`src/rtl/aes_pkg.sv`:
```
// Shared types and widths for the AES front-end flush controller.
package aes_pkg;

    localparam int AES_DATA_W = 128;
    localparam int AES_KEY_L  = 128;

    typedef enum logic [2:0] {
        IDLE,
        DRAIN,
        QUIET,
        DONE,
        ERR
    } flush_state_e;

endpackage

```
`src/rtl/aes_inflight_cnt.sv`:
```
// Saturating up/down counter of blocks in the core pipeline, with an underflow event flag.
module aes_inflight_cnt #(
    parameter int MAX   = 32,
    parameter int CNT_W = $clog2(MAX + 1)
) (
    input  logic             clk,
    input  logic             reset_n,
    input  logic             inc,
    input  logic             dec,
    output logic [CNT_W-1:0] count,
    output logic [CNT_W-1:0] count_next,
    output logic             underflow
);

    localparam logic [CNT_W-1:0] MAX_CNT = CNT_W'(MAX);

    always_comb begin
        // NOTE: every output of this block gets a default first, so no path leaves it unassigned (no latch).
        count_next = count;
        underflow  = 1'b0;
        unique case ({inc, dec})
            2'b10: begin
                if (count != MAX_CNT) count_next = count + 1'b1;
            end
            2'b01: begin
                if (count == '0) underflow = 1'b1;
                else             count_next = count - 1'b1;
            end
            default: ;
        endcase
    end

    always_ff @(posedge clk) begin
        // NOTE: sequential state uses non-blocking assignments so every flop samples pre-edge values.
        if (!reset_n) count <= '0;
        else          count <= count_next;
    end

endmodule

```
`src/rtl/aes_flush_ctrl.sv`:
```
// Front-end stage ahead of aes_top: registers data/key beats into the core, tracks in-flight
// blocks, and runs the flush handshake (quiesce, drain, quiet window, flush_done pulse).
module aes_flush_ctrl
    import aes_pkg::*;
#(
    parameter int DATA_W       = AES_DATA_W,
    parameter int KEY_L        = AES_KEY_L,
    parameter int MAX_INFLIGHT = 32,
    parameter int QUIET_CYCLES = 2,
    parameter int DRAIN_TMO    = 255
) (
    input  logic              clk,
    input  logic              reset_n,
    input  logic              s_data_valid,
    input  logic [DATA_W-1:0] s_plain_text,
    input  logic              s_key_valid,
    input  logic [KEY_L-1:0]  s_cipher_key,
    output logic              s_ready,
    output logic              data_valid_in,
    output logic [DATA_W-1:0] plain_text,
    output logic              cipherkey_valid_in,
    output logic [KEY_L-1:0]  cipher_key,
    input  logic              core_valid_out,
    input  logic              flush_req,
    output logic              flush,
    output logic              flush_done,
    output logic              busy,
    output logic              err
);

    localparam int CNT_W = $clog2(MAX_INFLIGHT + 1);
    localparam int TMO_W = $clog2(DRAIN_TMO + 1);
    localparam int QC_W  = $clog2(QUIET_CYCLES + 1);

    localparam logic [CNT_W-1:0] MAX_CNT  = CNT_W'(MAX_INFLIGHT);
    localparam logic [TMO_W-1:0] TMO_LAST = TMO_W'(DRAIN_TMO - 1);
    localparam logic [QC_W-1:0]  QC_LAST  = QC_W'(QUIET_CYCLES - 1);

    flush_state_e     state;
    logic [CNT_W-1:0] inflight;
    logic [CNT_W-1:0] inflight_next;
    logic             underflow;
    logic [TMO_W-1:0] tmo;
    logic [QC_W-1:0]  qcnt;

    logic base_ready;
    logic key_acc;
    logic data_acc;
    logic tmo_expire;

    // A key load must not overtake blocks already in the core, so it waits for an empty pipe.
    assign base_ready = (state == IDLE) && !flush_req && (inflight < MAX_CNT) && !err;
    assign s_ready    = base_ready && (!s_key_valid || (inflight == '0));
    assign key_acc    = s_key_valid && s_ready;
    assign data_acc   = s_data_valid && !s_key_valid && s_ready;

    // Drain is judged on the post-edge count so QUIET starts right after the last result.
    assign tmo_expire = (state == DRAIN) && (inflight_next != '0) && (tmo == TMO_LAST);

    aes_inflight_cnt #(
        .MAX   (MAX_INFLIGHT),
        .CNT_W (CNT_W)
    ) u_inflight_cnt (
        .clk        (clk),
        .reset_n    (reset_n),
        .inc        (data_acc),
        .dec        (core_valid_out),
        .count      (inflight),
        .count_next (inflight_next),
        .underflow  (underflow)
    );

    always_ff @(posedge clk) begin
        // NOTE: datapath registers are reset too, because the core must see all-zero inputs out of reset.
        if (!reset_n) begin
            data_valid_in      <= 1'b0;
            cipherkey_valid_in <= 1'b0;
            plain_text         <= '0;
            cipher_key         <= '0;
        end else begin
            data_valid_in      <= data_acc;
            cipherkey_valid_in <= key_acc;
            if (data_acc) plain_text <= s_plain_text;
            if (key_acc)  cipher_key <= s_cipher_key;
        end
    end

    always_ff @(posedge clk) begin
        if (!reset_n) err <= 1'b0;
        else if (underflow || tmo_expire) err <= 1'b1;
    end

    always_ff @(posedge clk) begin
        if (!reset_n) begin
            state      <= IDLE;
            tmo        <= '0;
            qcnt       <= '0;
            flush      <= 1'b0;
            flush_done <= 1'b0;
            busy       <= 1'b0;
        end else begin
            flush_done <= 1'b0;
            unique case (state)
                IDLE: begin
                    if (flush_req) begin
                        state <= DRAIN;
                        tmo   <= '0;
                        flush <= 1'b1;
                        busy  <= 1'b1;
                    end
                end
                DRAIN: begin
                    if (inflight_next == '0) begin
                        state <= QUIET;
                        tmo   <= '0;
                        qcnt  <= '0;
                    end else if (tmo_expire) begin
                        state <= ERR;
                    end else begin
                        tmo <= tmo + 1'b1;
                    end
                end
                QUIET: begin
                    if (core_valid_out) begin
                        qcnt <= '0;
                    end else if (qcnt == QC_LAST) begin
                        state      <= DONE;
                        flush_done <= 1'b1;
                    end else begin
                        qcnt <= qcnt + 1'b1;
                    end
                end
                DONE: begin
                    if (!flush_req) begin
                        state <= IDLE;
                        flush <= 1'b0;
                        busy  <= 1'b0;
                    end
                end
                ERR: begin
                    flush <= 1'b1;
                    busy  <= 1'b1;
                end
                default: begin
                    state <= IDLE;
                    flush <= 1'b0;
                    busy  <= 1'b0;
                end
            endcase
        end
    end

endmodule
```
`config.mk`:
```
export PLATFORM = asap7
export DESIGN_NAME = aes_flush_ctrl
export DESIGN_NICKNAME = d
export VERILOG_FILES = /design/src/rtl/aes_pkg.sv /design/src/rtl/aes_inflight_cnt.sv /design/src/rtl/aes_flush_ctrl.sv
export SDC_FILE = /design/constraint.sdc
export NUM_CORES = 1
export LEC_CHECK = 0
export ABC_CLOCK_PERIOD_IN_PS = 1245
export BUFFER_PORTS_ARGS = -buffer_cell BUFx2_ASAP7_75t_R
export CAP_MARGIN = 20
export CORE_MARGIN = 1.2
export CORE_UTILIZATION = 45
export CORNER = BC
export CTS_BUF_LIST = BUFx4_ASAP7_75t_R
export DETAILED_ROUTE_END_ITERATION = 7
export PLACE_DENSITY = 0.72
export REMOVE_ABC_BUFFERS = 1
export SETUP_SLACK_MARGIN = 10.0
export SLEW_MARGIN = 5
export SYNTH_ARGS = -nofsm -noshare
export SYNTH_HDL_FRONTEND = slang
export SYNTH_HIERARCHICAL = 1
export SYNTH_MINIMUM_KEEP_SIZE = 0
export SYNTH_SLANG_ARGS = --single-unit
export TNS_END_PERCENT = 30
```
`constraint.sdc`:
```
# times in ps, capacitances in fF
create_clock -name clk -period 1245 [get_ports clk]
set_input_delay 62.25 -clock clk [delete_from_list [all_inputs] [get_ports clk]]
set_output_delay 62.25 -clock clk [all_outputs]
set_load 2 [all_outputs]
```
== Word-level counts from Yosys, hierarchy flattened ==
Index checks and enable logic that the tools add are counted.

* $add $sub $neg: 4
* Multiply operators: 0
* Equality and inequality tests: 17
* Bitwise logic cells: 4
* Mux-type cells: 24
* Divide/modulo/power cells: 0
* $lt $le $gt $ge: 1
* Reduce and logical (&&, ||, !) cells: 26
* Shift operators: 0

{| class="wikitable"
|+ Operators by type and width
! operator !! number
|-
| two-way mux 8 bit || 3
|-
| two-way mux 3 bit || 6
|-
| case mux 8 bit (2 select lines) || 1
|-
| case mux 3 bit (5 select lines) || 1
|-
| logical NOT 6 bit || 2
|-
| two-way mux 6 bit || 2
|-
| case mux 6 bit (2 select lines) || 1
|-
| logical AND 1 bit || 9
|-
| AND reduction 3 bit || 3
|-
| adder 8 x 1 -> 8 bit, second input constant || 1
|-
| equality test 8 bit, second input constant || 1
|-
| != test 2 bit, second input constant || 4
|-
| adder 6 x 1 -> 6 bit, second input constant || 1
|-
| equality test 3 x 2 -> 1 bit, second input constant || 2
|-
| < comparator 6 bit, second input constant || 1
|-
| two-way mux 2 bit || 3
|-
| != test 3 x 2 -> 1 bit, second input constant || 2
|-
| != test 6 bit, second input constant || 1
|-
| AND reduction 6 bit || 1
|-
| nonzero test 6 bit || 1
|-
| subtractor 6 x 1 -> 6 bit, second input constant || 1
|-
| two-way mux 1 bit || 5
|-
| equality test 2 x 1 -> 1 bit, second input constant || 2
|-
| inverter 1 bit || 4
|-
| 14 further kinds || 18
|}

* ROM bits: 0
* Register bits after elaboration: 280
* Bits in latches: 0
* Memories: 0
* Bits in writable memories: 0
* Word-level logic and storage cells: 87
* Output and inout port bits: 263

== Longest topological paths before layout ==
Gate-level depths: netlist of run 1.

* Depth in word-level cells: 14
* Depth in mapped cells: 17
* Depth with buffers taken out: 13

== Hierarchy ==
Netlist of run 1, hierarchy kept.

{| class="wikitable"
|+ Modules (own cells, without submodules)
! module !! cells each !! times used !! sequential area each (sq um) !! area an instance (sq um)
|-
| aes_flush_ctrl || 1238 || 1 || 79.898 || 160.351
|-
| aes_inflight_cnt || 67 || 1 || 1.750 || 7.859
|}

== Worst setup path after synthesis of run 1 ==
Ideal clock, no wire load.

* Path kind: register to register
* Start point: register u_inflight_cnt.count[5]
* End point: register state[0]
* Setup time: 7.6 ps
* Path slack: 839.7 ps
* Stages on the path, launching flop included: 18
* Arrival time: 397.7 ps
* Data required time: 1237.4 ps
* Clock period less this slack: 405.3 ps
* Path buffers: 4
* Cells stage by stage: DFFHQNx1 BUFx2 INVx1 OR5x1 OR3x2 INVx1 BUFx3 BUFx3 INVx1 AND2x2 AND4x1 OR3x1 OR4x1 OA211x2 BUFx2 AND2x2 OA211x2 AO21x1

* Cells in the longest elaborated chain, start to end: 12
* Elaborated cells on any way between the ends: 23

{| class="wikitable"
|+ Ends and longest elaborated chain
! what !! line !! RTL
|-
| from (decl) || aes_inflight_cnt.sv:10 || <nowiki>output logic [CNT_W-1:0] count,</nowiki>
|-
| from (signal assigned) || aes_inflight_cnt.sv:36 || <nowiki>else count <= count_next;</nowiki>
|-
| < comparator 6 bit || aes_flush_ctrl.sv:52 || <nowiki>assign base_ready = (state == IDLE) && !flush_req && (inflight < MAX_CNT) && !err;</nowiki>
|-
| logical AND 1 bit (2 in series) || aes_flush_ctrl.sv:52 ||
|-
| logical AND 1 bit (*) || aes_flush_ctrl.sv:53 || <nowiki>assign s_ready = base_ready && (!s_key_valid || (inflight == '0));</nowiki>
|-
| logical AND 1 bit (*) || aes_flush_ctrl.sv:55 || <nowiki>assign data_acc = s_data_valid && !s_key_valid && s_ready;</nowiki>
|-
| net data_acc || aes_flush_ctrl.sv:48 || <nowiki>logic data_acc;</nowiki>
|-
| equality test 2 x 1 -> 1 bit or equality test 2 bit (tied branches) || aes_inflight_cnt.sv:21 || <nowiki>unique case ({inc, dec})</nowiki>
|-
| case mux 6 bit (2 select lines) (*) || aes_inflight_cnt.sv:21 ||
|-
| net inflight_next[3] || aes_flush_ctrl.sv:41 || <nowiki>logic [CNT_W-1:0] inflight_next;</nowiki>
|-
| nonzero test 6 bit || aes_flush_ctrl.sv:58 || <nowiki>assign tmo_expire = (state == DRAIN) && (inflight_next != '0) && (tmo == TMO_LAST);</nowiki>
|-
| logical AND 1 bit (2 in series) || aes_flush_ctrl.sv:58 ||
|-
| != test 3 x 2 -> 1 bit (no line) || -- ||
|-
| AND reduction 6 bit (no line) || -- ||
|-
| to (signal assigned) || aes_flush_ctrl.sv:95 || <nowiki>state <= IDLE;</nowiki>
|-
| to (signal assigned) || aes_flush_ctrl.sv:106 || <nowiki>state <= DRAIN;</nowiki>
|-
| to (signal assigned) || aes_flush_ctrl.sv:114 || <nowiki>state <= QUIET;</nowiki>
|-
| to (decl) || aes_flush_ctrl.sv:39 || <nowiki>flush_state_e state;</nowiki>
|}

The timed path passes the listed nets; every way through them passes the cells marked *.
A chain may end at the register's enable or synchronous reset.

== Final worst setup path of run 1 ==
* Start point: register u_inflight_cnt.count[5]
* End point: register state[0]

* Cells in the longest elaborated chain, start to end: 12
* Elaborated cells on any way between the ends: 23

{| class="wikitable"
|+ Ends and longest elaborated chain
! what !! line
|-
| < comparator 6 bit || aes_flush_ctrl.sv:52
|-
| logical AND 1 bit (2 in series) || aes_flush_ctrl.sv:52
|-
| logical AND 1 bit || aes_flush_ctrl.sv:53
|-
| logical AND 1 bit || aes_flush_ctrl.sv:55
|-
| equality test 2 x 1 -> 1 bit or equality test 2 bit (tied branches) || aes_inflight_cnt.sv:21
|-
| case mux 6 bit (2 select lines) (*) || aes_inflight_cnt.sv:21
|-
| net inflight_next[3] || aes_flush_ctrl.sv:41
|-
| nonzero test 6 bit || aes_flush_ctrl.sv:58
|-
| logical AND 1 bit (2 in series) || aes_flush_ctrl.sv:58
|-
| != test 3 x 2 -> 1 bit (no line) || --
|-
| AND reduction 6 bit (no line) || --
|}

Marks and branches as above.

==> results of run 1 <==
[routing by layer]
metal | share of wire (%) | up-vias | track usage [%]
M7 | 0 | - | 0
M6 | 0 | 6 | 0
M5 | 7.0 | 8 | 4.65
M4 | 19 | 311 | 8.86
M3 | 39 | 1089 | 18.1
M2 | 35 | 6758 | 24.0
M1 | - | 5167 | -
[kinds of logic after synthesis]
group | after synthesis | synth area share (%)
AOI/OAI and AO/OA | 304 | 21.1
xor gates and xnor gates | 3 | 0.286
buffers and inverters | 385 | 12.5
DFF | 280 | 48.5
and+or+nand+nor | 333 | 17.6
[final cells by class]
type | count | area (um2) | share of cell area, %
clock inverter | 2 | 0.131 | 0.0624
clock buffer | 69 | 7.04 | 3.35
timing repair buffer | 529 | 39.0 | 18.5
inverter | 289 | 12.7 | 6.03
tap | 142 | 4.14 | 1.97
multi-input combinational | 640 | 65.6 | 31.2
sequential | 280 | 81.6 | 38.8
[worst max-delay path by stage]
stage | start | to | slack [ps]
floorplan | u_inflight_cnt/count[0] | cipher_key[0] | 466
global placement | flush_req | state[0] | 681
detailed placement | flush_req | state[0] | 682
CTS | u_inflight_cnt/count[5] | state[0] | 688
global route | u_inflight_cnt/count[5] | state[0] | 651
finish | u_inflight_cnt/count[5] | state[0] | 679
[power groups by stage]
stage	Clock, W	Sequential (W)	Combinational, W
finish	0.000250	0.000471	0.000353
CTS	0.000252	0.000472	0.000347
floorplan	0	0.000479	0.000337
global route	0.000265	0.000474	0.000369
global placement	0	0.000482	0.000345
detailed placement	0	0.000483	0.000346
[sequential cells by signal, summed over array words and instances, names as in the netlist]
name                  count
cipher_key              128
plain_text              128
tmo                       8
u_inflight_cnt/count      6
state                     3
qcnt                      2
busy                      1
cipherkey_valid_in        1
data_valid_in             1
err                       1
flush_done                1
[synthesized netlist by cell type]
master	n
OA31x2_ASAP7_75t_R	2
AND2x2_ASAP7_75t_R	13
AO22x1_ASAP7_75t_R	1
NOR2x1_ASAP7_75t_R	12
AND3x1_ASAP7_75t_R	15
AOI221x1_ASAP7_75t_R	1
INVx2_ASAP7_75t_R	2
BUFx2_ASAP7_75t_R	63
BUFx4f_ASAP7_75t_R	2
OR3x1_ASAP7_75t_R	8
BUFx6f_ASAP7_75t_R	13
OR5x2_ASAP7_75t_R	1
NAND2x1_ASAP7_75t_R	134
XNOR2x2_ASAP7_75t_R	2
OAI21x1_ASAP7_75t_R	4
OA21x2_ASAP7_75t_R	12
OR3x2_ASAP7_75t_R	2
INVx1_ASAP7_75t_R	287
DFFHQNx1_ASAP7_75t_R	280
BUFx3_ASAP7_75t_R	18
NAND2x2_ASAP7_75t_R	1
OR4x1_ASAP7_75t_R	7
AND4x1_ASAP7_75t_R	5
OA211x2_ASAP7_75t_R	264
AOI21x1_ASAP7_75t_R	5
XOR2x2_ASAP7_75t_R	1
OR5x1_ASAP7_75t_R	5
OR2x2_ASAP7_75t_R	129
AND5x1_ASAP7_75t_R	1
AO21x1_ASAP7_75t_R	9
AOI211x1_ASAP7_75t_R	3
AO32x1_ASAP7_75t_R	3
[stage by stage]
step	worst slack (ps)	hold slack (ps)	area, um2
after floorplan	466	35.4	160
after CTS	688	3.43	210
after global placement	681	36.0	203
final	679	7.89	210
after detailed placement	682	37.7	203
after global routing	651	0.708	210
[cells in the final DEF (no fill, tap or decap), types with 2 or more instances in the layout]
cell	n
AND4x1_ASAP7_75t_R	5
BUFx6f_ASAP7_75t_R	2
AOI211x1_ASAP7_75t_R	3
OA31x2_ASAP7_75t_R	2
INVx2_ASAP7_75t_R	4
OA211x2_ASAP7_75t_R	264
OA21x2_ASAP7_75t_R	12
OAI21x1_ASAP7_75t_R	4
INVx1_ASAP7_75t_R	286
XNOR2x2_ASAP7_75t_R	2
OR2x2_ASAP7_75t_R	129
OR5x1_ASAP7_75t_R	5
AOI21x1_ASAP7_75t_R	5
BUFx3_ASAP7_75t_R	3
AO21x1_ASAP7_75t_R	9
AO32x1_ASAP7_75t_R	3
NOR2x1_ASAP7_75t_R	12
OR3x1_ASAP7_75t_R	7
DFFHQNx1_ASAP7_75t_R	280
BUFx2_ASAP7_75t_R	523
AND2x2_ASAP7_75t_R	13
OR4x1_ASAP7_75t_R	7
OR3x2_ASAP7_75t_R	2
NAND2x1_ASAP7_75t_R	134
AND3x1_ASAP7_75t_R	15
BUFx4_ASAP7_75t_R	69
[worst max-delay path, stage by stage, from the launching register on]
cell,delay [ps]
DFFHQNx1_ASAP7_75t_R,57
INVx1_ASAP7_75t_R,15
OR5x1_ASAP7_75t_R,43
OR3x2_ASAP7_75t_R,64
INVx2_ASAP7_75t_R,102
INVx1_ASAP7_75t_R,35
AND2x2_ASAP7_75t_R,30
AND4x1_ASAP7_75t_R,18
OR3x1_ASAP7_75t_R,21
OR4x1_ASAP7_75t_R,31
OA211x2_ASAP7_75t_R,35
AND2x2_ASAP7_75t_R,29
OA211x2_ASAP7_75t_R,25
AO21x1_ASAP7_75t_R,16
==> insert_results.sql, run 1 <==
INSERT INTO impl_metrics (metric_group, metric, value, unit) VALUES
('pwr', 'worst_ir_drop_vdd', '1.22', 'mV'),
('worst_setup_path', 'regToRegStartpoint', 'u_inflight_cnt/count[5]', ''),
('clock_tree', 'tritoncts', 'built', ''),
('layout', 'layout-drive-gt1-share', '57.0', '%'),
('hold_path', 'hold_path_startpoint', 's_cipher_key[88]', ''),
('routing', 'drt-pass1-iter-count', '4', ''),
('logic_synthesis', 'post-synth-top-area-fraction', '48.5', '%'),
('global_route', 'globalRoute.totalOverflow', '0', ''),
('pwr', 'total_leakage_power', '139', 'nW'),
('routing', 'drt_first_iter_violations', '374', ''),
('clock_tree', 'clkSinkCount', '280', ''),
('pwr', 'total_power', '0.00107', 'W'),
('timing', 'max-slew-margin-rel', '7.13', '%'),
('logic_synthesis', 'syn_inst', '1305', ''),
('clock_tree', 'later_pin_clock_latency_in_the_skew_report', '74', 'ps'),
('worst_setup_path', 'crit_path_start_kind', 'flip-flop', ''),
('global_route', 'track_usage', '11.1', '%'),
('worst_setup_path', 'r2r_setup_slack', '679', 'ps'),
('layout', 'total_number_of_nets_in_the_final_design', '2050', ''),
('clock_tree', 'h-tree-depth', '2', ''),
('die', 'coreArea', '370', 'um2'),
('routing', 'routedWlPerCell', '2.32', 'um'),
('placement', 'dp_cells', '1880', ''),
('logic_synthesis', 'ys_seq_area_share', '48.5', '%'),
('clock_tree', 'cts_inserted_buffers', '48', ''),
('die', 'top_level_ports', '525', ''),
('pwr', 'comb_power_share', '32.9', '%'),
('die', 'die_h', '21.7', 'um'),
('worst_setup_path', 'classification_of_the_worst_setup_path', 'flip-flop to flip-flop', ''),
('placement', 'hpwl', '3380', 'um'),
('logic_synthesis', 'synth_top_cells_by_area', 'DFFHQNx1_ASAP7_75t_R, OA211x2_ASAP7_75t_R, INVx1_ASAP7_75t_R', ''),
('routing', 'vias_per_cell', '6.84', ''),
('pwr', 'clkPwrFrac', '23.2', '%'),
('worst_setup_path', 'worstRegToRegCells', '13', ''),
('pwr', 'swShare', '29.8', '%'),
('clock_tree', 'clock-root-buffer', 'BUFx4_ASAP7_75t_R', ''),
('clock_tree', 'cts_setup_buffers', '0', ''),
('pwr', 'power_density', '5110', 'mW/mm2'),
('clock_tree', 'clock_transition_at_the_registers_of_the_reported_paths', '14', 'ps'),
('hold_path', 'min-delay-path-class', 'input pin to flip-flop', ''),
('clock_tree', 'post_cts.resized_instances', '0', ''),
('timing', 'timing.setup.tns', '0', 'ps'),
('die', 'die_width', '21.7', 'um'),
('die', 'start_util', '45.5', '%'),
('flow_run', 'drv.max_cap_violation_count', '0', ''),
('timing', 'report.final.setup_viol', '0', ''),
('placement', 'placement.io_buffers', '524', ''),
('global_route', 'number_of_global_route_vias_before_repair', '12400', ''),
('pwr', 'internal-power', '0.000754', 'W'),
('layout', 'fillers', '1943', ''),
('status', 'run_status', 'completed', ''),
('worst_setup_path', 'cp_data_arrival_time', '635', 'ps'),
('layout', 'instances_no_fill', '1951', ''),
('timing', 'achievable-frequency', '1770', 'MHz'),
('routing', 'length_of_routed_m4_wiring', '851', 'um'),
('logic_synthesis', 'avgSynthCellArea', '0.129', 'um2'),
('routing', 'antenna_violating_nets_left', '0', ''),
('timing', 'finClkSkew', '5.78', 'ps'),
('pwr', 'power_frac_seq', '43.9', '%'),
('logic_synthesis', 'yosysUniqueCellTypes', '32', ''),
('worst_setup_path', 'critPathCaptureType', 'flip-flop', ''),
('clock_tree', 'post_cts_hold_buffer_count', '0', ''),
('routing', 'm3_wirelength', '1760', 'um'),
('die', 'fp-row-count', '71', ''),
('global_route', 'maximum_number_of_pins_on_one_net_before_global_route_repair', '157', ''),
('worst_setup_path', 'regToRegEndpoint', 'state[0]', ''),
('logic_synthesis', 'yosysTopAreaCell', 'DFFHQNx1_ASAP7_75t_R', ''),
('pwr', 'net-switching-power', '0.000320', 'W'),
('worst_setup_path', 'crit_path_max_fanout', '65', ''),
('layout', 'area_growth_syn_to_layout', '25.0', '%'),
('logic_synthesis', 'mappedNetlistArea', '168', 'um2');
Power figures use the tool's default switching activity.
==> inputs of run 2 (changes only) <==
--- a/config.mk
+++ b/config.mk
@@ -5,7 +5,7 @@
 export SDC_FILE = /design/constraint.sdc
 export NUM_CORES = 1
 export LEC_CHECK = 0
-export ABC_CLOCK_PERIOD_IN_PS = 1245
+export ABC_CLOCK_PERIOD_IN_PS = 560
 export BUFFER_PORTS_ARGS = -buffer_cell BUFx2_ASAP7_75t_R
 export CAP_MARGIN = 20
 export CORE_MARGIN = 1.2
==> constraint.sdc (replaced) <==
# times in ps, capacitances in fF
create_clock -name clk -period 560 [get_ports clk]
set_input_delay 28 -clock clk [delete_from_list [all_inputs] [get_ports clk]]
set_output_delay 28 -clock clk [all_outputs]
set_load 2 [all_outputs]
==> insert_results.sql, run 2 (synthesis gave the netlist of run 1 again) <==
INSERT INTO impl_metrics (metric_group, metric, value, unit) VALUES
('layout', 'insertedDiodeCount', '0', ''),
('placement', 'hpwl', '3400', 'um'),
('layout', 'top_regs', 'cipher_key (128), plain_text (128), tmo (8)', ''),
('global_route', 'globalRoute.totalOverflow', '0', ''),
('layout', 'mostFrequentLayoutCell', 'BUFx2_ASAP7_75t_R', ''),
('timing', 'achievable-frequency', '2480', 'MHz'),
('clock_tree', 'later_pin_clock_latency_in_the_skew_report', '73', 'ps'),
('die', 'top_level_ports', '525', ''),
('worst_setup_path', 'r2r_setup_slack', '157', 'ps'),
('global_route', 'number_of_global_route_vias_before_repair', '15000', ''),
('placement', 'routabilityCongestion', '0.564', ''),
('timing', 'timing_max_transition_violations_final', '0', ''),
('timing', 'hold_ws', '6.12', 'ps'),
('worst_setup_path', 'worstRegToRegCells', '13', ''),
('worst_setup_path', 'cp_data_required_time', '628', 'ps'),
('timing', 'max-slew-margin-rel', '19.9', '%'),
('routing', 'm3_wirelength', '2660', 'um'),
('clock_tree', 'clock-root-buffer', 'BUFx4_ASAP7_75t_R', ''),
('timing', 'worst_slack', '157', 'ps'),
('pwr', 'total_power', '0.00259', 'W'),
('routing', 'routedWlPerCell', '2.23', 'um'),
('timing', 'grt_setup_unrepaired', 'false', ''),
('die', 'coreArea', '370', 'um2'),
('global_route', 'grt_most_used_layer', 'M2', ''),
('routing', 'drt-pass1-iter-count', '4', ''),
('die', 'die_width', '21.7', 'um'),
('clock_tree', 'clk_path_buf_depth', '3', ''),
('routing', 'antenna_violating_nets_left', '0', ''),
('die', 'fp-row-count', '71', ''),
('routing', 'detail_route.wirelength', '5810', 'um'),
('global_route', 'grt_util_m4', '9.35', '%'),
('global_route', 'maximum_number_of_pins_on_one_net_before_global_route_repair', '131', ''),
('layout', 'final_core_util', '70.0', '%'),
('timing', 'finClkSkew', '5.70', 'ps'),
('routing', 'length_of_routed_m4_wiring', '1020', 'um'),
('pwr', 'worst_ir_drop_vdd', '2.84', 'mV'),
('die', 'start_util', '45.5', '%'),
('worst_setup_path', 'timing.critical_path.to', 'state[0]', ''),
('placement', 'dp_cells', '1886', ''),
('clock_tree', 'cts_inserted_buffers', '49', ''),
('global_route', 'grt_first_pass_wirelength', '8060', 'um'),
('clock_tree', 'clock_transition_at_the_registers_of_the_reported_paths', '14', 'ps'),
('worst_setup_path', 'regToRegEndpoint', 'state[0]', ''),
('clock_tree', 'post_cts.resized_instances', '0', ''),
('timing', 'layout_worst_path_cycle_share', '72.0', '%'),
('clock_tree', 'h-tree-depth', '2', ''),
('status', 'run_status', 'completed', ''),
('clock_tree', 'tritoncts', 'built', ''),
('die', 'die-area', '472', 'um2'),
('flow_run', 'drv.max_cap_violation_count', '0', ''),
('worst_setup_path', 'critPathCaptureType', 'flip-flop', ''),
('routing', 'vias_per_cell', '6.56', ''),
('timing', 'min_tclk_post_route', '403', 'ps'),
('placement', 'placement.io_buffers', '524', ''),
('worst_setup_path', 'setup.worst_path.start', 'u_inflight_cnt/count[5]', ''),
('layout', 'commonest_non_fill_non_tap_cells_in_the_layout', 'BUFx2_ASAP7_75t_R, INVx1_ASAP7_75t_R, DFFHQNx1_ASAP7_75t_R', ''),
('timing', 'final-hold-violation-count', '0', ''),
('hold_path', 'min-delay-path-class', 'input pin to flip-flop', ''),
('timing', 'report.final.setup_viol', '0', ''),
('global_route', 'grt_use_m3', '24.3', '%'),
('layout', 'total_number_of_nets_in_the_final_design', '2699', ''),
('worst_setup_path', 'crit_path_start_kind', 'flip-flop', ''),
('placement', 'pre_cts_slack', '153', 'ps'),
('clock_tree', 'clkSinkCount', '280', ''),
('timing', 'tightestPinTransition', '256', 'ps'),
('routing', 'drc', '0', ''),
('worst_setup_path', 'cp_data_arrival_time', '471', 'ps'),
('worst_setup_path', 'classification_of_the_worst_setup_path', 'flip-flop to flip-flop', ''),
('die', 'die_h', '21.7', 'um'),
('routing', 'routedLengthm2', '1820', 'um'),
('layout', 'layout-drive-gt1-share', '68.4', '%'),
('global_route', 'track_usage', '13.1', '%'),
('global_route', 'grt_use_m2', '26.6', '%'),
('layout', 'area_growth_syn_to_layout', '53.8', '%'),
('pwr', 'power_density', '10000', 'mW/mm2'),
('worst_setup_path', 'crit_path_max_fanout', '18', ''),
('worst_setup_path', 'regToRegStartpoint', 'u_inflight_cnt/count[5]', ''),
('routing', 'vias', '17100', ''),
('layout', 'instances_no_fill', '2605', ''),
('pwr', 'total_leakage_power', '172', 'nW'),
('routing', 'drt_first_iter_violations', '361', '');
[run 2: cell count changes in the layout (fill, tap and decap cells not counted)]
cell	before	now
BUFx2_ASAP7_75t_R	523	1164
BUFx4_ASAP7_75t_R	69	74
BUFx6f_ASAP7_75t_R	2	6
BUFx3_ASAP7_75t_R	3	5
BUFx16f_ASAP7_75t_R	1	2
INVx2_ASAP7_75t_R	4	5
[run 2: how the worst min path moves through the flow]
stage                     slack, ps             start             end  depth (start not counted)
final                             6  s_plain_text[83]  plain_text[83]                          4
after global routing            0.7  s_plain_text[71]  plain_text[71]                          4
after CTS                       -14  s_plain_text[65]  plain_text[65]                          3
after detailed placement         36           qcnt[1]      flush_done                          1
after global placement           36           qcnt[1]      flush_done                          1
after floorplan                  27           reset_n          tmo[6]                          1
[run 2: layer usage]
metal / share of wire [%] / up-vias
M6: 0 / 2
M5: 5.3 / 4
M1: - / 6470
M3: 46 / 1617
M7: 0 / -
M4: 18 / 335
M2: 31 / 8669
[run 2: area by class of cell]
cell class | instances | area [um2]
Inverter | 289 | 12.7
Fill cell | 1442 | 111
Tap cell | 142 | 4.14
Clock inverter | 3 | 0.190
Sequential cell | 280 | 81.6
Clock buffer | 74 | 7.55
Multi-Input combinational cell | 640 | 65.6
Timing Repair Buffer | 1177 | 86.8
[run 2: through the flow]
stage	cell area, um2	setup TNS, ps
global route	259	0
floorplan	160	-30974
finish	259	0
global placement	204	0
detailed placement	204	0
CTS	240	0
[run 2: critical path, cell delays in order, from the launching register on]
cell and delay [ps]:
DFFHQNx1_ASAP7_75t_R 58, INVx1_ASAP7_75t_R 14, OR5x1_ASAP7_75t_R 43, OR3x2_ASAP7_75t_R 31, INVx2_ASAP7_75t_R 26, INVx1_ASAP7_75t_R 21
AND2x2_ASAP7_75t_R 25, AND4x1_ASAP7_75t_R 18, OR3x1_ASAP7_75t_R 21, OR4x1_ASAP7_75t_R 31, OA211x2_ASAP7_75t_R 35, AND2x2_ASAP7_75t_R 30
OA211x2_ASAP7_75t_R 25, AO21x1_ASAP7_75t_R 16
[run 2: power by group]
group | switching, W | internal [W]
sequential | 0.0000839 | 0.000971
clock | 0.000275 | 0.000313
combinational | 0.000437 | 0.000513
[run 2: timing repair]
action	in CTS	in global routing
setup buffers	0	0
endpoints found under the hold margin	263	133
hold buffers	394	247
==> inputs of run 3 (changes only) <==
--- a/config.mk
+++ b/config.mk
@@ -5,7 +5,8 @@
 export SDC_FILE = /design/constraint.sdc
 export NUM_CORES = 1
 export LEC_CHECK = 0
-export ABC_CLOCK_PERIOD_IN_PS = 560
+export ABC_AREA = 1
+export ABC_CLOCK_PERIOD_IN_PS = 340
 export BUFFER_PORTS_ARGS = -buffer_cell BUFx2_ASAP7_75t_R
 export CAP_MARGIN = 20
 export CORE_MARGIN = 1.2
==> constraint.sdc (replaced) <==
# times in ps, capacitances in fF
create_clock -name clk -period 340 [get_ports clk]
set_input_delay 17 -clock clk [delete_from_list [all_inputs] [get_ports clk]]
set_output_delay 17 -clock clk [all_outputs]
set_load 2 [all_outputs]
==> insert_results.sql, run 3 <==
INSERT INTO impl_metrics (metric_group, metric, value, unit) VALUES
('die', 'top_level_ports', '525', ''),
('layout', 'fillers', '1547', ''),
('logic_synthesis', 'number_of_synthesized_register_bits', '280', ''),
('layout', 'top_regs', 'cipher_key (128), plain_text (128), tmo (8)', ''),
('hold_path', 'min_path_cells', '3', ''),
('hold_path', 'hold_path_startpoint', 's_plain_text[126]', ''),
('pwr', 'worst_ir_drop_vdd', '10.5', 'mV'),
('routing', 'drc', '0', ''),
('logic_synthesis', 'synth.most_common_cell', 'INVx1_ASAP7_75t_R', ''),
('logic_synthesis', 'synth-xor-area-share', '0.469', '%'),
('timing', 'worst_slack', '-5.29', 'ps'),
('worst_setup_path', 'crit_path_start_kind', 'flip-flop', ''),
('logic_synthesis', 'yosysWarnings', '33', ''),
('routing', 'vias', '19800', ''),
('worst_setup_path', 'classification_of_the_worst_setup_path', 'flip-flop to flip-flop', ''),
('pwr', 'total_power', '0.00616', 'W'),
('worst_setup_path', 'setup.worst_path.start', 'state[2]', ''),
('timing', 'timing_max_transition_violations_final', '0', ''),
('die', 'fp-row-count', '78', ''),
('logic_synthesis', 'mappedNetlistArea', '205', 'um2'),
('logic_synthesis', 'synth_compound_gate_area_share', '24.7', '%'),
('routing', 'vias_per_cell', '6.28', ''),
('clock_tree', 'h-tree-depth', '2', ''),
('clock_tree', 'clock-root-buffer', 'BUFx4_ASAP7_75t_R', ''),
('hold_path', 'min_to', 'plain_text[126]', ''),
('worst_setup_path', 'cp_data_arrival_time', '416', 'ps'),
('logic_synthesis', 'yosysTopAreaCell', 'DFFHQNx1_ASAP7_75t_R', ''),
('logic_synthesis', 'ys_async_sr_fraction', '0', '%'),
('global_route', 'maximum_number_of_pins_on_one_net_before_global_route_repair', '81', ''),
('timing', 'finClkSkew', '4.20', 'ps'),
('clock_tree', 'cts_inserted_buffers', '50', ''),
('worst_setup_path', 'regToRegStartpoint', 'state[2]', ''),
('layout', 'commonest_non_fill_non_tap_cells_in_the_layout', 'BUFx2_ASAP7_75t_R, INVx1_ASAP7_75t_R, DFFHQNx1_ASAP7_75t_R', ''),
('die', 'die-area', '564', 'um2'),
('clock_tree', 'clock_transition_at_the_registers_of_the_reported_paths', '14', 'ps'),
('pwr', 'total_leakage_power', '200', 'nW'),
('routing', 'routedWlPerCell', '2.26', 'um'),
('clock_tree', 'tritoncts', 'built', ''),
('logic_synthesis', 'post-synth-top-area-fraction', '39.8', '%'),
('timing', 'final-hold-violation-count', '22', ''),
('routing', 'drt-pass1-iter-count', '4', ''),
('logic_synthesis', 'synth-simple-area-share', '22.4', '%'),
('placement', 'placedInstanceArea', '239', 'um2'),
('timing', 'grt_setup_unrepaired', 'true', ''),
('placement', 'hpwl', '3640', 'um'),
('logic_synthesis', 'syn_inst', '1481', ''),
('routing', 'drt_first_iter_violations', '248', ''),
('placement', 'routabilityCongestion', '0.556', ''),
('worst_setup_path', 'r2r_setup_slack', '-5', 'ps'),
('timing', 'achievable-frequency', '2900', 'MHz'),
('logic_synthesis', 'synth_fa_ha_area_share', '0', '%'),
('routing', 'antenna_violating_nets_left', '0', ''),
('global_route', 'track_usage', '11.4', '%'),
('logic_synthesis', 'netlist_top_cells_count', 'INVx1_ASAP7_75t_R, DFFHQNx1_ASAP7_75t_R, OAI21x1_ASAP7_75t_R', ''),
('logic_synthesis', 'synth_comb_area_leader', 'compound AO/OA/AOI/OAI gates', ''),
('logic_synthesis', 'ys_seq_area_share', '39.8', '%'),
('logic_synthesis', 'yosysUniqueCellTypes', '33', ''),
('die', 'coreArea', '448', 'um2'),
('logic_synthesis', 'avgSynthCellArea', '0.138', 'um2'),
('layout', 'mostFrequentLayoutCell', 'BUFx2_ASAP7_75t_R', ''),
('layout', 'non_filler_cell_area_final', '318', 'um2'),
('layout', 'area_growth_syn_to_layout', '55.1', '%'),
('layout', 'insertedDiodeCount', '0', ''),
('clock_tree', 'clk_path_buf_depth', '3', ''),
('worst_setup_path', 'regToRegEndpoint', 'plain_text[9]', ''),
('global_route', 'number_of_global_route_vias_before_repair', '16100', ''),
('global_route', 'grt_first_pass_wirelength', '8390', 'um'),
('timing', 'min_tclk_post_route', '345', 'ps'),
('worst_setup_path', 'crit_path_max_fanout', '69', ''),
('global_route', 'globalRoute.totalOverflow', '0', ''),
('die', 'start_util', '45.7', '%'),
('hold_path', 'min-delay-path-class', 'input pin to flip-flop', ''),
('layout', 'layout-drive-gt1-share', '62.3', '%'),
('clock_tree', 'later_pin_clock_latency_in_the_skew_report', '74', 'ps'),
('status', 'run_status', 'finished, violations left', ''),
('layout', 'total_number_of_nets_in_the_final_design', '3224', ''),
('die', 'die_width', '23.7', 'um'),
('timing', 'hold_ws', '-41.4', 'ps'),
('flow_run', 'drv.max_cap_violation_count', '0', ''),
('timing', 'tightestPinTransition', '289', 'ps'),
('worst_setup_path', 'critPathCaptureType', 'flip-flop', ''),
('logic_synthesis', 'synth_top_cells_by_area', 'DFFHQNx1_ASAP7_75t_R, OAI21x1_ASAP7_75t_R, AOI21x1_ASAP7_75t_R', ''),
('timing', 'max-slew-margin-rel', '9.70', '%'),
('routing', 'detail_route.wirelength', '7110', 'um'),
('worst_setup_path', 'cp_data_required_time', '410', 'ps'),
('worst_setup_path', 'worstRegToRegCells', '10', ''),
('pwr', 'power_density', '19400', 'mW/mm2'),
('timing', 'layout_worst_path_cycle_share', '102', '%'),
('timing', 'report.final.setup_viol', '2', ''),
('clock_tree', 'clkSinkCount', '280', ''),
('logic_synthesis', 'synthFlopType', 'DFFHQNx1_ASAP7_75t_R', ''),
('status', 'failing_checks', 'negative hold slack, negative setup slack', ''),
('placement', 'placement.io_buffers', '524', ''),
('die', 'die_h', '23.7', 'um');
-- run 3: worst max-delay path by stage --
stage | end | slack [ps]
CTS | tmo[5] | 15
detailed placement | tmo[5] | 11
finish | plain_text[9] | -5
floorplan | tmo[6] | -440
global route | tmo[5] | 1
global placement | tmo[5] | 16
-- run 3: final cells by class --
cell class | instances | area, um2 | area share (%)
inverters | 298 | 13.1 | 4.13
well taps | 156 | 4.55 | 1.43
flip-flops and latches | 280 | 81.6 | 25.7
clock inverters | 9 | 0.539 | 0.170
multi-input cells | 811 | 97.4 | 30.7
clock buffers | 73 | 7.45 | 2.34
repair buffers | 1521 | 113 | 35.6
-- run 3: repair_timing --
action,CTS,global route
setup buffers,0,0
hold buffers,440,528
hold endpoints to repair,268,218
endpoints found under the setup margin,0,46
resized for setup,0,4
-- run 3: stage by stage --
step	hold WS [ps]	std cells	util (%)	setup slack (ps)	setup TNS, ps
6_report	-41.4	3148	70.9	-5.29	-9.77
2_1_floorplan	15.8	1389	-	-440	-60019
4_1_cts	-46.8	2619	62.3	15.0	0
3_3_place_gp	32.9	2097	53.3	16.1	0
3_5_place_dp	33.1	2097	53.3	10.7	0
5_1_grt	-48.7	3148	70.9	1.30	0
-- run 3: cells by family after synthesis --
family | Yosys count
AO/OA/AOI/OAI | 433
buffers and inverters | 390
AND/OR/NAND/NOR | 372
flip-flops | 280
XOR/XNOR | 6
-- run 3: critical path, stage by stage (launching register included) --
cell	delay, ps
DFFHQNx1_ASAP7_75t_R	45
INVx3_ASAP7_75t_R	11
NOR2x2_ASAP7_75t_R	11
AND3x4_ASAP7_75t_R	25
NAND2x2_ASAP7_75t_R	8
BUFx6f_ASAP7_75t_R	18
BUFx3_ASAP7_75t_R	65
OAI21x1_ASAP7_75t_R	26
BUFx2_ASAP7_75t_R	20
AOI21x1_ASAP7_75t_R	7
BUFx2_ASAP7_75t_R	19
-- run 3: power by group --
group	leakage (nW)	internal (W)	switching, W
Combinational	148	0.00166	0.00151
Clock	5.87	0.000514	0.000490
Sequential	45.9	0.00176	0.000228
-- run 3: routing by layer --
layer / up-vias / track usage, % / wire length [um] / part of all wire (%)
M1: 7496 / - / - / -
M7: - / 0 / 0 / 0
M6: 0 / 0 / 0 / 0
M5: 0 / 3.88 / 362 / 5.1
M3: 1793 / 21.7 / 3490 / 49
M2: 10100 / 23.5 / 2080 / 29
M4: 334 / 7.35 / 1180 / 17
